$ cat src/rtl/phys_reg_free_list_if.sv
// Purpose: handshake bundle between rename/commit and the physical register
//          free list.
// Signals:
//   alloc_req     rename -> list   request one free tag this cycle
//   alloc_valid   list -> rename   a free tag is offered on alloc_tag
//   alloc_tag     list -> rename   offered tag
//   release_valid commit -> list   a tag is returned this cycle
//   release_tag   commit -> list   returned tag
//   free_count    list -> any      number of tags held in the list
//   err           list -> any      sticky protocol-error flag
// Modports: master (rename/commit side), slave (free list).
interface phys_reg_free_list_if #(
  parameter int TAG_W = 6
);
  logic             alloc_req;
  logic             alloc_valid;
  logic [TAG_W-1:0] alloc_tag;
  logic             release_valid;
  logic [TAG_W-1:0] release_tag;
  logic [TAG_W-1:0] free_count;
  logic             err;

  modport master (
    output alloc_req, release_valid, release_tag,
    input  alloc_valid, alloc_tag, free_count, err
  );

  modport slave (
    input  alloc_req, release_valid, release_tag,
    output alloc_valid, alloc_tag, free_count, err
  );
endinterface

$ cat src/rtl/phys_reg_free_list.sv
// Purpose: circular FIFO free list of physical register tags. Rename pops one
//          tag per cycle from the head, commit pushes superseded tags at the
//          tail. An in_list vector rejects double releases; a push into a full
//          list without a same-cycle pop is an overflow. Both raise a sticky err.
// Ports:
//   clk  clock
//   rst  asynchronous, active-high reset
//   fl   phys_reg_free_list_if.slave (alloc/release handshake, free_count, err)
// Optional feature: define FREE_LIST_BYPASS_EN to hand a released tag straight
//          to a requesting allocator when the list is empty.
module phys_reg_free_list #(
  parameter int PHYS_REGS = 64,
  parameter int ARCH_REGS = 32,
  parameter int TAG_W     = 6
) (
  input logic                 clk,
  input logic                 rst,
  phys_reg_free_list_if.slave fl
);
  localparam int DEPTH = PHYS_REGS - ARCH_REGS;
  localparam int PTR_W = $clog2(DEPTH);
  localparam int CNT_W = $clog2(DEPTH + 1);

  logic [TAG_W-1:0]     mem [DEPTH];
  logic [PTR_W-1:0]     head;
  logic [PTR_W-1:0]     tail;
  logic [CNT_W-1:0]     count;
  logic [PHYS_REGS-1:0] in_list;
  logic                 err_q;

  logic empty;
  logic full;
  logic rel_fresh;
  logic pop;
  logic push;
  logic bypass_take;
  logic reject;

  function automatic logic [PTR_W-1:0] ptr_inc(input logic [PTR_W-1:0] p);
    return (p == PTR_W'(DEPTH - 1)) ? '0 : p + PTR_W'(1);
  endfunction

  assign empty     = (count == '0);
  assign full      = (count == CNT_W'(DEPTH));
  // A tag may only come back if it is not already sitting in the list.
  assign rel_fresh = fl.release_valid && !in_list[fl.release_tag];
  assign pop       = fl.alloc_req && !empty;

`ifdef FREE_LIST_BYPASS_EN
  logic bypass;
  // Empty list plus a legal release: offer the released tag directly.
  assign bypass         = empty && rel_fresh;
  assign bypass_take    = bypass && fl.alloc_req;
  assign fl.alloc_valid = !empty || bypass;
  assign fl.alloc_tag   = bypass ? fl.release_tag : mem[head];
`else
  assign bypass_take    = 1'b0;
  assign fl.alloc_valid = !empty;
  assign fl.alloc_tag   = mem[head];
`endif

  // A full list still accepts a release when a pop frees a slot this cycle.
  assign push   = rel_fresh && !bypass_take && (!full || pop);
  assign reject = fl.release_valid && !push && !bypass_take;

  assign fl.free_count = TAG_W'(count);
  assign fl.err        = err_q;

  always_ff @(posedge clk or posedge rst) begin
    if (rst) begin
      for (int i = 0; i < DEPTH; i++) begin
        mem[i] <= TAG_W'(ARCH_REGS + i);
      end
      for (int t = 0; t < PHYS_REGS; t++) begin
        in_list[t] <= (t >= ARCH_REGS);
      end
      head  <= '0;
      tail  <= '0;
      count <= CNT_W'(DEPTH);
      err_q <= 1'b0;
    end else begin
      if (pop) begin
        head              <= ptr_inc(head);
        in_list[mem[head]] <= 1'b0;
      end
      if (push) begin
        mem[tail]                <= fl.release_tag;
        tail                     <= ptr_inc(tail);
        in_list[fl.release_tag] <= 1'b1;
      end
      if (push && !pop) begin
        count <= count + CNT_W'(1);
      end else if (pop && !push) begin
        count <= count - CNT_W'(1);
      end
      if (reject) begin
        err_q <= 1'b1;
      end
    end
  end
endmodule

$ cat src/flat_wrapper.sv
// flat-port wrapper written by rule: the top's interface ports become plain ports
module phys_reg_free_list_flat 
#(
  parameter int PHYS_REGS = 64,
  parameter int ARCH_REGS = 32,
  parameter int TAG_W     = 6
)
  (clk, rst, fl_alloc_req, fl_release_valid, fl_release_tag, fl_alloc_valid, fl_alloc_tag, fl_free_count, fl_err);
  phys_reg_free_list_if #(.TAG_W(TAG_W)) fl_i ();
  input logic clk;
  input logic rst;
  input wire logic [$bits(fl_i.alloc_req)-1:0] fl_alloc_req;
  input wire logic [$bits(fl_i.release_valid)-1:0] fl_release_valid;
  input wire logic [$bits(fl_i.release_tag)-1:0] fl_release_tag;
  output wire logic [$bits(fl_i.alloc_valid)-1:0] fl_alloc_valid;
  output wire logic [$bits(fl_i.alloc_tag)-1:0] fl_alloc_tag;
  output wire logic [$bits(fl_i.free_count)-1:0] fl_free_count;
  output wire logic [$bits(fl_i.err)-1:0] fl_err;
  assign fl_i.alloc_req = fl_alloc_req;
  assign fl_i.release_valid = fl_release_valid;
  assign fl_i.release_tag = fl_release_tag;
  assign fl_alloc_valid = fl_i.alloc_valid;
  assign fl_alloc_tag = fl_i.alloc_tag;
  assign fl_free_count = fl_i.free_count;
  assign fl_err = fl_i.err;
  phys_reg_free_list #(.PHYS_REGS(PHYS_REGS), .ARCH_REGS(ARCH_REGS), .TAG_W(TAG_W)) u_core (.clk(clk), .rst(rst), .fl(fl_i));
endmodule
$ cat config.mk
export PLATFORM = asap7
export DESIGN_NAME = phys_reg_free_list_flat
export DESIGN_NICKNAME = d
export VERILOG_FILES = /design/src/rtl/phys_reg_free_list_if.sv /design/src/rtl/phys_reg_free_list.sv /design/src/flat_wrapper.sv
export SDC_FILE = /design/constraint.sdc
export NUM_CORES = 1
export LEC_CHECK = 0
export ABC_AREA = 1
export BUFFER_PORTS_ARGS = -buffer_cell BUFx2_ASAP7_75t_R
export CORE_UTILIZATION = 57
export CORNER = WC
export CTS_BUF_LIST = BUFx16f_ASAP7_75t_R
export DETAILED_ROUTE_END_ITERATION = 6
export PLACE_DENSITY = 0.81
export SYNTH_ARGS = -nofsm -noshare
export SYNTH_HDL_FRONTEND = slang
export SYNTH_SLANG_ARGS = --single-unit
export TNS_END_PERCENT = 10
$ cat constraint.sdc
# times in ps, capacitances in fF
create_clock -name clk -period 2310 [get_ports clk]
set_input_delay 462 -clock clk [delete_from_list [all_inputs] [get_ports clk]]
set_output_delay 462 -clock clk [all_outputs]
set_load 5 [all_outputs]
Word-level counts from Yosys, hierarchy flattened
Index checks and enable logic that the tools add are counted.
{"block": "op_classes", "add_sub_neg": 4, "magnitude_cmp": 7, "n_eq_ne": 3, "muxes": 18, "n_bitwise": 5, "reduce_logical": 17}
{"op": "$bwmux W192", "count": 1}
{"op": "$mux W64", "count": 2}
{"op": "$and A64 B64 Y64", "count": 1}
{"op": "$not A64 Y64", "count": 1}
{"op": "$or A64 B64 Y64", "count": 1}
{"op": "$bmux W6 S5", "count": 1}
{"op": "$demux W6 S5", "count": 1}
{"op": "$mux W6", "count": 5}
{"op": "$lt A6 B7 Y1 const B", "count": 2}
{"op": "$demux W1 S6", "count": 2}
{"op": "$ge A6 B1 Y1 const B", "count": 2}
{"op": "$ge A6 B6 Y1 const B", "count": 2}
{"op": "$not A5 Y6", "count": 2}
{"op": "$add A5 B1 Y5 const B", "count": 2}
{"op": "$eq A5 B5 Y1 const B", "count": 2}
{"op": "$mux W5", "count": 2}
{"op": "$logic_and A1 B1 Y1", "count": 9}
{"op": "$add A6 B1 Y6 const B", "count": 1}
{"op": "$bmux W1 S6", "count": 1}
{"op": "$eq A6 B6 Y1 const B", "count": 1}
{"op": "$logic_not A6 Y1", "count": 1}
{"op": "$lt A6 B1 Y1 const B", "count": 1}
{"op": "$sub A6 B1 Y6 const B", "count": 1}
{"op": "$logic_not A1 Y1", "count": 5}
{"op": "other kinds (3)", "count": 5}
{"block": "totals", "ff_bits": 273}

Longest topological paths before layout
Gate-level depths: netlist of run 1.
{"block": "logic_depth", "word_depth": 13, "ltp_mapped": 18, "mapped_depth_nobuf": 16}

Worst setup path after synthesis of run 1
No wires, ideal clock.
{"block": "synth_path", "path_type": "input -> register", "startpoint": "in fl_release_tag[1]", "endpoint": "reg u_core.count[4] (netlist: u_core.fl.free_count[4])", "setup_time_ps": 36.9, "t_arrival_ps": 983.6, "t_required_ps": 2273.1, "setup_slack_ps": 1289.6, "stages": 17, "cell_sequence": "BUFx3 INVx3 NOR2x2 NAND3x1 NAND2x1 OAI21x1 NAND2x1 NOR2x2 NAND2x1 NOR2x1 NAND2x1 FAx1 INVx1 OAI21x1 OAI21x1 XOR2x2 AOI21x1"}
{"block": "synth_between", "elab_chain_cells": 8, "word_cells_on_any_way": 10, "classes_between": "mux (3); reduce/logical (7)"}
{"item": "start: declaration", "line": "flat_wrapper.sv:14", "source": "input wire logic [$bits(fl_i.release_tag)-1:0] fl_release_tag;"}
{"item": "$bmux W1 S6 (*)", "line": "phys_reg_free_list.sv:46", "source": "assign rel_fresh = fl.release_valid && !in_list[fl.release_tag];"}
{"item": "$mux W1 (not written as such) (*)", "line": "phys_reg_free_list.sv:46"}
{"item": "$logic_not A1 Y1 (*)", "line": "phys_reg_free_list.sv:46"}
{"item": "$logic_and A1 B1 Y1 (*)", "line": "phys_reg_free_list.sv:46"}
{"item": "$logic_and A1 B1 Y1 (*)", "line": "phys_reg_free_list.sv:63", "source": "assign push = rel_fresh && !bypass_take && (!full || pop);"}
{"item": "$logic_not A1 Y1", "line": "phys_reg_free_list.sv:93", "source": "end else if (pop && !push) begin"}
{"item": "$logic_and A1 B1 Y1", "line": "phys_reg_free_list.sv:93"}
{"item": "$reduce_bool A2 Y1 (no source line)"}
{"item": "end signal: assignment", "line": "phys_reg_free_list.sv:79", "source": "count <= CNT_W'(DEPTH);"}
{"item": "end signal: assignment", "line": "phys_reg_free_list.sv:92", "source": "count <= count + CNT_W'(1);"}
{"item": "end signal: assignment", "line": "phys_reg_free_list.sv:94", "source": "count <= count - CNT_W'(1);"}
{"item": "end: declaration", "line": "phys_reg_free_list.sv:27", "source": "logic [CNT_W-1:0] count;"}
Mark *: on every way between the ends. The rest lies on a longest branch, timed or not. The select of a mux whose other input is x is not followed.
A chain may end at the register's enable or synchronous reset.

Worst setup path after layout of run 1
{"block": "layout_path", "startpoint": "reg u_core.head[0]", "endpoint": "out fl_alloc_tag[0]"}
{"block": "layout_between", "elab_chain_cells": 4}
{"item": "start: declaration", "line": "phys_reg_free_list.sv:25", "source": "logic [PTR_W-1:0] head;"}
{"item": "start signal: assignment", "line": "phys_reg_free_list.sv:83", "source": "head <= ptr_inc(head);"}
{"item": "$not A5 Y6 (not written as such)", "line": "phys_reg_free_list.sv:59", "source": "assign fl.alloc_tag = mem[head];"}
{"item": "$bmux W6 S5", "line": "phys_reg_free_list.sv:59"}
{"item": "$mux W6 (not written as such) (2 in series)", "line": "phys_reg_free_list.sv:59"}
{"item": "end: declaration", "line": "flat_wrapper.sv:16", "source": "output wire logic [$bits(fl_i.alloc_tag)-1:0] fl_alloc_tag;"}
No other way between the ends. The select of a mux whose other input is x is not followed.

==> results of run 1 <==
cells by family (layout without fill, tap and decap cells):
group,count (synthesis),after routing
flops,273,273
xor+xnor,11,11
other cells,1,273
fa+ha+maj,1,1
buf+inv,175,129
compound gates,552,552
simple gates,576,576
Yosys cell counts, drive strengths merged:
cell	n
NOR2	302
AND3	62
INV	63
AOI21	25
OA21	120
FA	1
TIEHI	1
AO21	314
AND2	16
OR3	17
DFFASRHQN	273
AO22	1
XOR2	11
NAND2	133
NAND3	39
BUF	112
OAI22	23
NOR3	7
OAI21	69
critical path, cell delays in order, from the launching register on:
cell and delay, ps:
DFFASRHQNx1 92, BUFx6f 77, INVx4 131, BUFx2 131
OA21x2 64, OA21x2 32, OA21x2 33, OR3x1 29
AOI21x1 24, AOI21x1 81, INVx2 46, BUFx2 56
cell type report:
| type | instances | area, um^2 | share of cell area |
|---|---|---|---|
| inverters | 63 | 3.08 | 0.0126 |
| multi-input cells | 1140 | 112 | 0.459 |
| clock inverters | 11 | 0.758 | 0.00311 |
| clock buffers | 17 | 5.45 | 0.0223 |
| well taps | 146 | 4.26 | 0.0174 |
| flip-flops and latches | 273 | 103 | 0.424 |
| tie cells | 273 | 11.9 | 0.0489 |
| repair buffers | 38 | 3.06 | 0.0125 |
registers in the layout (all words and copies together), names as in the netlist:
register,cells
u_core.tail,5
u_core.in_list,64
u_core.fl.err,1
u_core.head,5
u_core.mem,192
u_core.fl.free_count,6
per-layer routing:
layer  global-route usage  vias to the layer above
M1                      -                     5453
M2                  0.299                     8744
M3                  0.247                     1288
M4                 0.0291                       70
M5                 0.0136                        0
M6                      0                        0
M7                      0                        -
metrics by stage:
step,std cells,utilization
global route,1961,0.620
finish,1961,0.620
CTS,1961,0.620
floorplan,1861,-
global placement,1933,0.604
detailed placement,1933,0.604
report_power, final:
group	leakage, nW	internal [mW]	switching (mW)	total [mW]
sequential	756	0.190	0.0449	0.236
clock	131	0.0410	0.0393	0.0804
combinational	1180	0.137	0.163	0.301
worst paths after layout:
| check | end | slack [ps] | cells past startpoint |
|---|---|---|---|
| max reg2reg | u_core.in_list[21] | 1266 | 13 |
| max | fl_alloc_tag[0] | 926 | 11 |
| max in group asynchronous | u_core.mem[65] | 1416 | 4 |
| min in group asynchronous | u_core.mem[159] | 414 | 2 |
| min | u_core.in_list[6] | 83 | 1 |
| min reg2reg | u_core.in_list[6] | 83 | 1 |
==> out/qor.yml, run 1 <==
run_status:
  outcome: "finished, final reports clean"
die:
  die_h_um: 22.0
  core_area_um2: 394
  dieArea_um2: 485
  initial_utilization: 0.580
  top_level_ports: 24
  die_w_um: 22.0
  fp-row-count: 73
yosys:
  syn_area_per_cell_um2: 0.144
  yosys_register_bits: 273
  ys_types: 33
  synthTopCellsByArea: "DFFASRHQNx1 45%, AO21x1 12%, NOR2x1 11%"
  synth-compound-area-share: 0.237
  synth_seq_area_share: 0.453
  synth_comb_area_leader: "simple AND/OR/NAND/NOR gates"
  netlist.area_leader.share: 0.453
  synth_cells: 1589
  yosysWarnings: 1
  synthAdderAreaFrac: 0.000893
  synth_area_um2: 228
  synth-simple-area-share: 0.245
  yosysTopAreaCell: "DFFASRHQNx1"
  synth_xor_area_frac: 0.00772
finish:
  fin_area_um2: 244
  n_antenna_cell: 0
  drive_gt1_frac: 0.139
  fill_cells: 1960
  mostFrequentLayoutCells: "310 x AO21x1, 292 x NOR2x1, 273 x DFFASRHQNx1, 273 x TIEHIx1, 127 x NAND2x1"
  nets: 1817
  area_delta_synth_final_pct: 6.85
  final_common_cell: "AO21x1"
global_routing:
  grt_usage: 0.120
  globalRouteOverflowTotal: 0
  grt_max_degree: 98
  grt_pass1_vias: 13858
  grt_pass1_wl_um: 7550
timing:
  worst_hold_slack_ps: 82.6
  fmax_ghz: 0.723
  worstMarginPinSlew_ps: 265
  min_period_ps: 1384
  slew_headroom: 0.171
  finalCritPeriodShare: 0.599
  hold_viol: 0
  finalMaxSlewViolations: 0
  layout_setup_ws_ps: 926
  fin_tns_setup_ps: 0
  setup_violations: 0
  rsz0062_at_grt: "no"
  finalClockSkew_ps: 12.2
run:
  cap_violations: 0
drt:
  first_iter_violations: 454
  num_vias: 15555
  via_per_inst: 7.93
  post_drt_wl_per_cell_um: 2.47
  drcViolationCount: 0
  wl_m2_um: 1630
  wl_m4_um: 730
  final_antenna_net_count: 0
  route.top_layer_used: "M5"
  wirelength_um: 4850
  drtPass1Iterations: 4
  m3WireLength_um: 2420
placed_design:
  place_congestion: 0.583
  port_buffers: 23
  dp_hpwl_um: 3100
  placed_cell_area_um2: 238
  place_ws_ps: 1033
power_and_ir_drop:
  total_power_mw: 0.617
  power_density_nw_per_um2: 2530
  vdd_ir_drop_max_uv: 989
  leakage_nw: 2060
worst_hold_path:
  hold_class: "flip-flop to flip-flop"
  hold_start: "u_core.in_list[6]"
cts:
  clkSinkCount: 273
  cts.path.max_buffers: 3
  cts_setup_buffers: 0
  clk_latency_ps: 102
  numCtsBuffers: 17
  cts_resized: 0
  cts_tree: "done"
  clk_pin_slew_worst_paths_ps: 22
  htreeDepth: 1
  postCtsHoldBufs: 0
  clockRootBuffer: "BUFx16f"
critical_path:
  critPathArrivalTime_ps: 922
  critPathKind: "flip-flop to primary output"
  worstReg2RegStart: "u_core.head[0]"
  worst_setup_path_start_kind: "flip-flop"
  required_ps: 1848
  crit_path_max_fanout: 97
  cp-startpoint: "u_core.head[0]"
  end_kind: "primary output"
(Power assumes the default switching activity.)
==> inputs of run 2 (changes only) <==
- ABC_AREA: 1 -> 0
- CORE_UTILIZATION: 57 -> 60
- PLACE_DENSITY: 0.81 -> 0.82
- clock period: 2310 -> 1340 ps (I/O delays scaled with it)
==> run 2 against run 1 <==
Net effect: clock-buffer cell count did not move; flip-flop and latch count did not move; synthesized area rose by 2.3%; synthesized cell count rose by 4.7%; core utilization rose by 2.3 points; cell count rose by 0.97%; global-route usage rose by 1.7 points; sequential power rose by 62%; via count rose by 13%.
==> out/qor.yml, run 2 <==
run_status:
  outcome: "finished, final reports clean"
die:
  die_h_um: 21.7
  fp-row-count: 72
  top_level_ports: 24
  initial_utilization: 0.610
  core_area_um2: 383
  die_w_um: 21.7
  dieArea_um2: 473
finish:
  area_delta_synth_final_pct: 5.40
  drive_gt1_frac: 0.182
  nets: 1837
  largest_reg_flops: 192
  mostFrequentLayoutCells: "273 x DFFASRHQNx1, 273 x TIEHIx1, 157 x INVx1, 157 x AOI21x1, 129 x NAND2x1"
  top_register: "u_core.mem"
  fin_area_um2: 246
  instances_no_fill: 1980
  n_antenna_cell: 0
timing:
  finalCritPeriodShare: 0.844
  min_period_ps: 1131
  worstMarginPinSlew_ps: 273
  layout_setup_ws_ps: 209
  fmax_ghz: 0.884
  rsz0062_at_grt: "no"
  slew_headroom: 0.148
  finalClockSkew_ps: 12.1
  setup_violations: 0
  fin_tns_setup_ps: 0
  hold_viol: 0
  finalMaxSlewViolations: 0
cts:
  clockRootBuffer: "BUFx16f"
  cts_resized: 0
  numCtsBuffers: 17
  clkSinkCount: 273
  htreeDepth: 1
  cts_tree: "done"
  clk_latency_ps: 104
  postCtsHoldBufs: 0
  cts.path.max_buffers: 3
  cts_setup_buffers: 0
  clk_pin_slew_worst_paths_ps: 27
yosys:
  synth-compound-area-share: 0.258
  synth.most_common_cell: "DFFASRHQNx1"
  synth_area_um2: 234
  synthTopCellsByArea: "DFFASRHQNx1 44%, AOI21x1 7.8%, AND4x1 5.2%"
  synth_cells: 1664
  synth_seq_area_share: 0.443
  synthFlopType: "DFFASRHQNx1"
  syn_area_per_cell_um2: 0.141
  postSynth.asyncResetShare: 1.00
  yosys_register_bits: 273
  ys_types: 42
  yosysWarnings: 1
  synth_comb_area_leader: "compound AO/OA/AOI/OAI gates"
  synthAdderAreaFrac: 0.000873
  netlist.area_leader.share: 0.443
  synth_xor_area_frac: 0.00686
  yosysTopAreaCell: "DFFASRHQNx1"
  synth-simple-area-share: 0.199
  synth_commonest_cells: "273 x DFFASRHQNx1, 161 x INVx1, 157 x AOI21x1"
critical_path:
  required_ps: 1072
  end_kind: "primary output"
  critPathKind: "flip-flop to primary output"
  critPathArrivalTime_ps: 863
  worst_setup_path_start_kind: "flip-flop"
  crit_path_max_fanout: 49
drt:
  m3WireLength_um: 2810
  drcViolationCount: 0
  wl_m2_um: 1650
  first_iter_violations: 657
  wl_m4_um: 955
  drtPass1Iterations: 4
  wirelength_um: 5540
  num_vias: 17605
  final_antenna_net_count: 0
  post_drt_wl_per_cell_um: 2.80
  via_per_inst: 8.89
placed_design:
  place_ws_ps: 227
  dp_hpwl_um: 3690
  placedCellCount: 1951
  place_congestion: 0.632
  placed_cell_area_um2: 240
  port_buffers: 23
global_routing:
  grt_pass1_wl_um: 8420
  grt_pass1_vias: 14930
  grt_max_degree: 97
  grt_usage: 0.137
  globalRouteOverflowTotal: 0
power_and_ir_drop:
  leakage_nw: 2120
  power_density_nw_per_um2: 4150
  total_power_mw: 1.02
  vdd_ir_drop_max_uv: 2100
run:
  cap_violations: 0
worst_hold_path:
  hold_class: "flip-flop to flip-flop"
run 2: final cells by class:
type / instances / area (um^2)
Fill cell: 1914 / 137
Clock inverter: 12 / 0.860
Tie cell: 273 / 11.9
Sequential cell: 273 / 103
Inverter: 166 / 7.49
Timing Repair Buffer: 52 / 4.29
Multi-Input combinational cell: 1043 / 109
Clock buffer: 17 / 5.45
Tap cell: 144 / 4.20
run 2: path summary, 6_finish.rpt:
path                                 from                  to  slack, ps  depth (start not counted)
min reg2reg                u_core.mem[52]      u_core.mem[52]         83                          1
min                        u_core.mem[52]      u_core.mem[52]         83                          1
max reg2reg                u_core.head[1]  u_core.in_list[46]        445                         10
min in group asynchronous             rst      u_core.mem[51]        206                          2
max in group asynchronous             rst      u_core.mem[47]        818                          3
max                        u_core.head[1]     fl_alloc_tag[3]        209                          8
run 2: critical path: stages, from the launching register on:
cell	delay (ps)
DFFASRHQNx1	178
BUFx5	121
NAND2x1	26
OA211x2	57
OR3x1	53
AO33x2	70
AOI221x1	90
INVx2	76
BUFx2	65
run 2: logic make-up (layout without fill, tap and decap cells):
kind of cell | after synthesis | after routing
AOI/OAI and AO/OA | 532 | 532
xor gates and xnor gates | 10 | 10
adders and majority gates | 1 | 1
buffers and inverters | 347 | 247
DFF | 273 | 273
other | 1 | 273
and+or+nand+nor | 500 | 500
run 2: routing by layer:
layer / global-route usage / vias to the layer above
M1: - / 5911
M2: 0.336 / 9687
M3: 0.287 / 1856
M4: 0.0293 / 147
M5: 0.0192 / 4
M6: 0 / 0
M7: 0 / -
run 2: stage by stage:
step	hold slack [ps]	utilization
after floorplan	77.6	-
after global placement	82.0	0.627
after detailed placement	83.7	0.627
after CTS	83.5	0.643
after global routing	86.0	0.643
final	83.3	0.643
run 2: where the power goes:
part / internal (mW) / total [mW] / switching [mW]
clock: 0.0710 / 0.140 / 0.0685
combinational: 0.210 / 0.501 / 0.290
sequential: 0.314 / 0.382 / 0.0674
==> inputs of run 3 (changes only) <==
- CORE_UTILIZATION: 60 -> 57
- PLACE_DENSITY: 0.82 -> 0.81
- clock period: 1340 -> 1040 ps (I/O delays scaled with it)
==> run 3 against run 2 <==
Net effect: flip-flop and latch count is the same; cell count grew 0.86%; core utilization shrank 2.9 points; total power grew 29%; critical path type unchanged.
==> out/qor.yml, run 3 (synthesis results as in run 2) <==
worst_hold_path:
  hold_start: "u_core.mem[50]"
  hold_class: "flip-flop to flip-flop"
critical_path:
  ff2ff_path_depth: 10
  path_cells: "BUFx5 -> NAND2x1 -> OA211x2 -> OR3x1 -> AO33x2 -> AOI221x1 -> INVx2 -> BUFx2"
  critPathKind: "flip-flop to primary output"
  critPathArrivalTime_ps: 779
  slowest_delay_ps: 107
  cp-endpoint: "fl_alloc_tag[1]"
  cp-startpoint: "u_core.head[1]"
  required_ps: 832
  worstReg2RegStart: "u_core.head[1]"
  crit_path_max_fanout: 69
  end_kind: "primary output"
  cp.depth: 8
  rr_endpoint: "u_core.in_list[38]"
  worst_setup_path_start_kind: "flip-flop"
  crit_slowest_cell: "DFFASRHQNx1"
  reg2reg_setup_slack_ps: 217
  cp_num_buf_inv: 3
  path_delay_family: "buffers and inverters"
drt:
  drcViolationCount: 0
  via_per_inst: 8.72
  drtPass1Iterations: 4
  post_drt_wl_per_cell_um: 2.74
  num_vias: 17423
  first_iter_violations: 540
  final_antenna_net_count: 0
  wirelength_um: 5470
timing:
  finalMaxSlewViolations: 0
  slew_headroom: 0.169
  fmax_ghz: 1.01
  setup_violations: 0
  min_period_ps: 987
  finalClockSkew_ps: 10.2
  layout_setup_ws_ps: 53.3
  fin_tns_setup_ps: 0
  worstMarginPinSlew_ps: 266
  finalCritPeriodShare: 0.949
  rsz0062_at_grt: "no"
  hold_viol: 0
placed_design:
  port_buffers: 23
  place_congestion: 0.604
  place_ws_ps: 74.6
  placedCellCount: 1967
  dp_hpwl_um: 3650
power_and_ir_drop:
  leakage_nw: 2130
  clockPowerShare: 0.138
  switching_power_mw: 0.548
  combPwrFrac: 0.491
  power_density_nw_per_um2: 5320
  vdd_ir_drop_max_uv: 2360
  sequentialPowerShare: 0.371
  swShare: 0.416
  internal_power_mw: 0.767
die:
  fp-row-count: 74
  initial_utilization: 0.579
  top_level_ports: 24
  die_h_um: 22.3
  core_area_um2: 404
  die_w_um: 22.3
  dieArea_um2: 495
cts:
  cts_resized: 0
  cts.path.max_buffers: 3
  numCtsBuffers: 17
  clk_pin_slew_worst_paths_ps: 22
  htreeDepth: 1
  clkSinkCount: 273
  cts_setup_buffers: 0
  clk_latency_ps: 101
  postCtsHoldBufs: 0
  clockRootBuffer: "BUFx16f"
  cts_tree: "done"
finish:
  area_delta_synth_final_pct: 6.01
  top_register: "u_core.mem"
  multi_input_area_um2: 109
  drive_gt1_frac: 0.189
  nets: 1849
  finish.utilization: 0.614
  largest_reg_flops: 192
  fill_cells: 2025
  n_antenna_cell: 0
  instances_no_fill: 1997
  mostFrequentLayoutCells: "273 x DFFASRHQNx1, 273 x TIEHIx1, 157 x AOI21x1"
  seq_area_um2: 103
global_routing:
  grt_max_degree: 71
  globalRouteOverflowTotal: 0
  grt_usage: 0.130
  grt_pass1_vias: 15028
  grt_pass1_wl_um: 8370
run:
  cap_violations: 0
run_status:
  outcome: "finished, final reports clean"
run 3: cell count changes in the layout (fill, tap and decap cells not counted), sizes merged:
| cell | delta |
|---|---|
| CKINVDC | +1 |
| BUF | +12 |
run 3: layout make-up:
class                           count  share of cell area
Multi-Input combinational cell   1043               0.439
Sequential cell                   273               0.417
Tie cell                          273              0.0482
Inverter                          166              0.0305
Clock buffer                       17              0.0220
Timing Repair Buffer               64              0.0211
Tap cell                          148              0.0174
Clock inverter                     13             0.00471
run 3: metrics by stage:
stage | hold slack (ps) | cell area [um^2] | total power [mW]
6_report | 83.6 | 248 | 1.32
5_1_grt | 86.0 | 248 | 1.35
4_1_cts | 83.8 | 248 | 1.31
3_5_place_dp | 83.4 | 241 | 1.13
3_3_place_gp | 83.3 | 241 | 1.12
2_1_floorplan | 77.6 | 246 | 1.06
run 3: how the worst min path moves through the flow:
| stage | cells past startpoint | to | slack, ps |
|---|---|---|---|
| after floorplan | 1 | u_core.in_list[14] | 78 |
| after global placement | 1 | u_core.in_list[5] | 83 |
| after detailed placement | 1 | u_core.in_list[0] | 83 |
| after CTS | 1 | u_core.in_list[9] | 84 |
| after global routing | 1 | u_core.mem[174] | 86 |
| final | 1 | u_core.mem[50] | 84 |
run 3: power groups by stage:
| stage | combinational [mW] | clock [mW] | sequential (mW) |
|---|---|---|---|
| final | 0.647 | 0.182 | 0.489 |
| after global routing | 0.670 | 0.189 | 0.495 |
| after floorplan | 0.581 | 0 | 0.478 |
| after global placement | 0.626 | 0 | 0.491 |
| after detailed placement | 0.635 | 0 | 0.493 |
| after CTS | 0.636 | 0.182 | 0.488 |
run 3: worst reg2reg max path: stages (launching register included):
cell	delay [ps]
DFFASRHQNx1	107
BUFx5	102
NAND2x1	73
OA211x2	62
OR3x1	52
AO33x2	69
AOI221x1	88
INVx2	65
AND4x1	84
NAND2x1	41
AO32x1	45
run 3: routing by layer:
metal,wire length (um),track usage
M2,1660,0.314
M3,2790,0.270
M4,953,0.0363
M5,76,0.0150
M6,0,0
M7,0,0
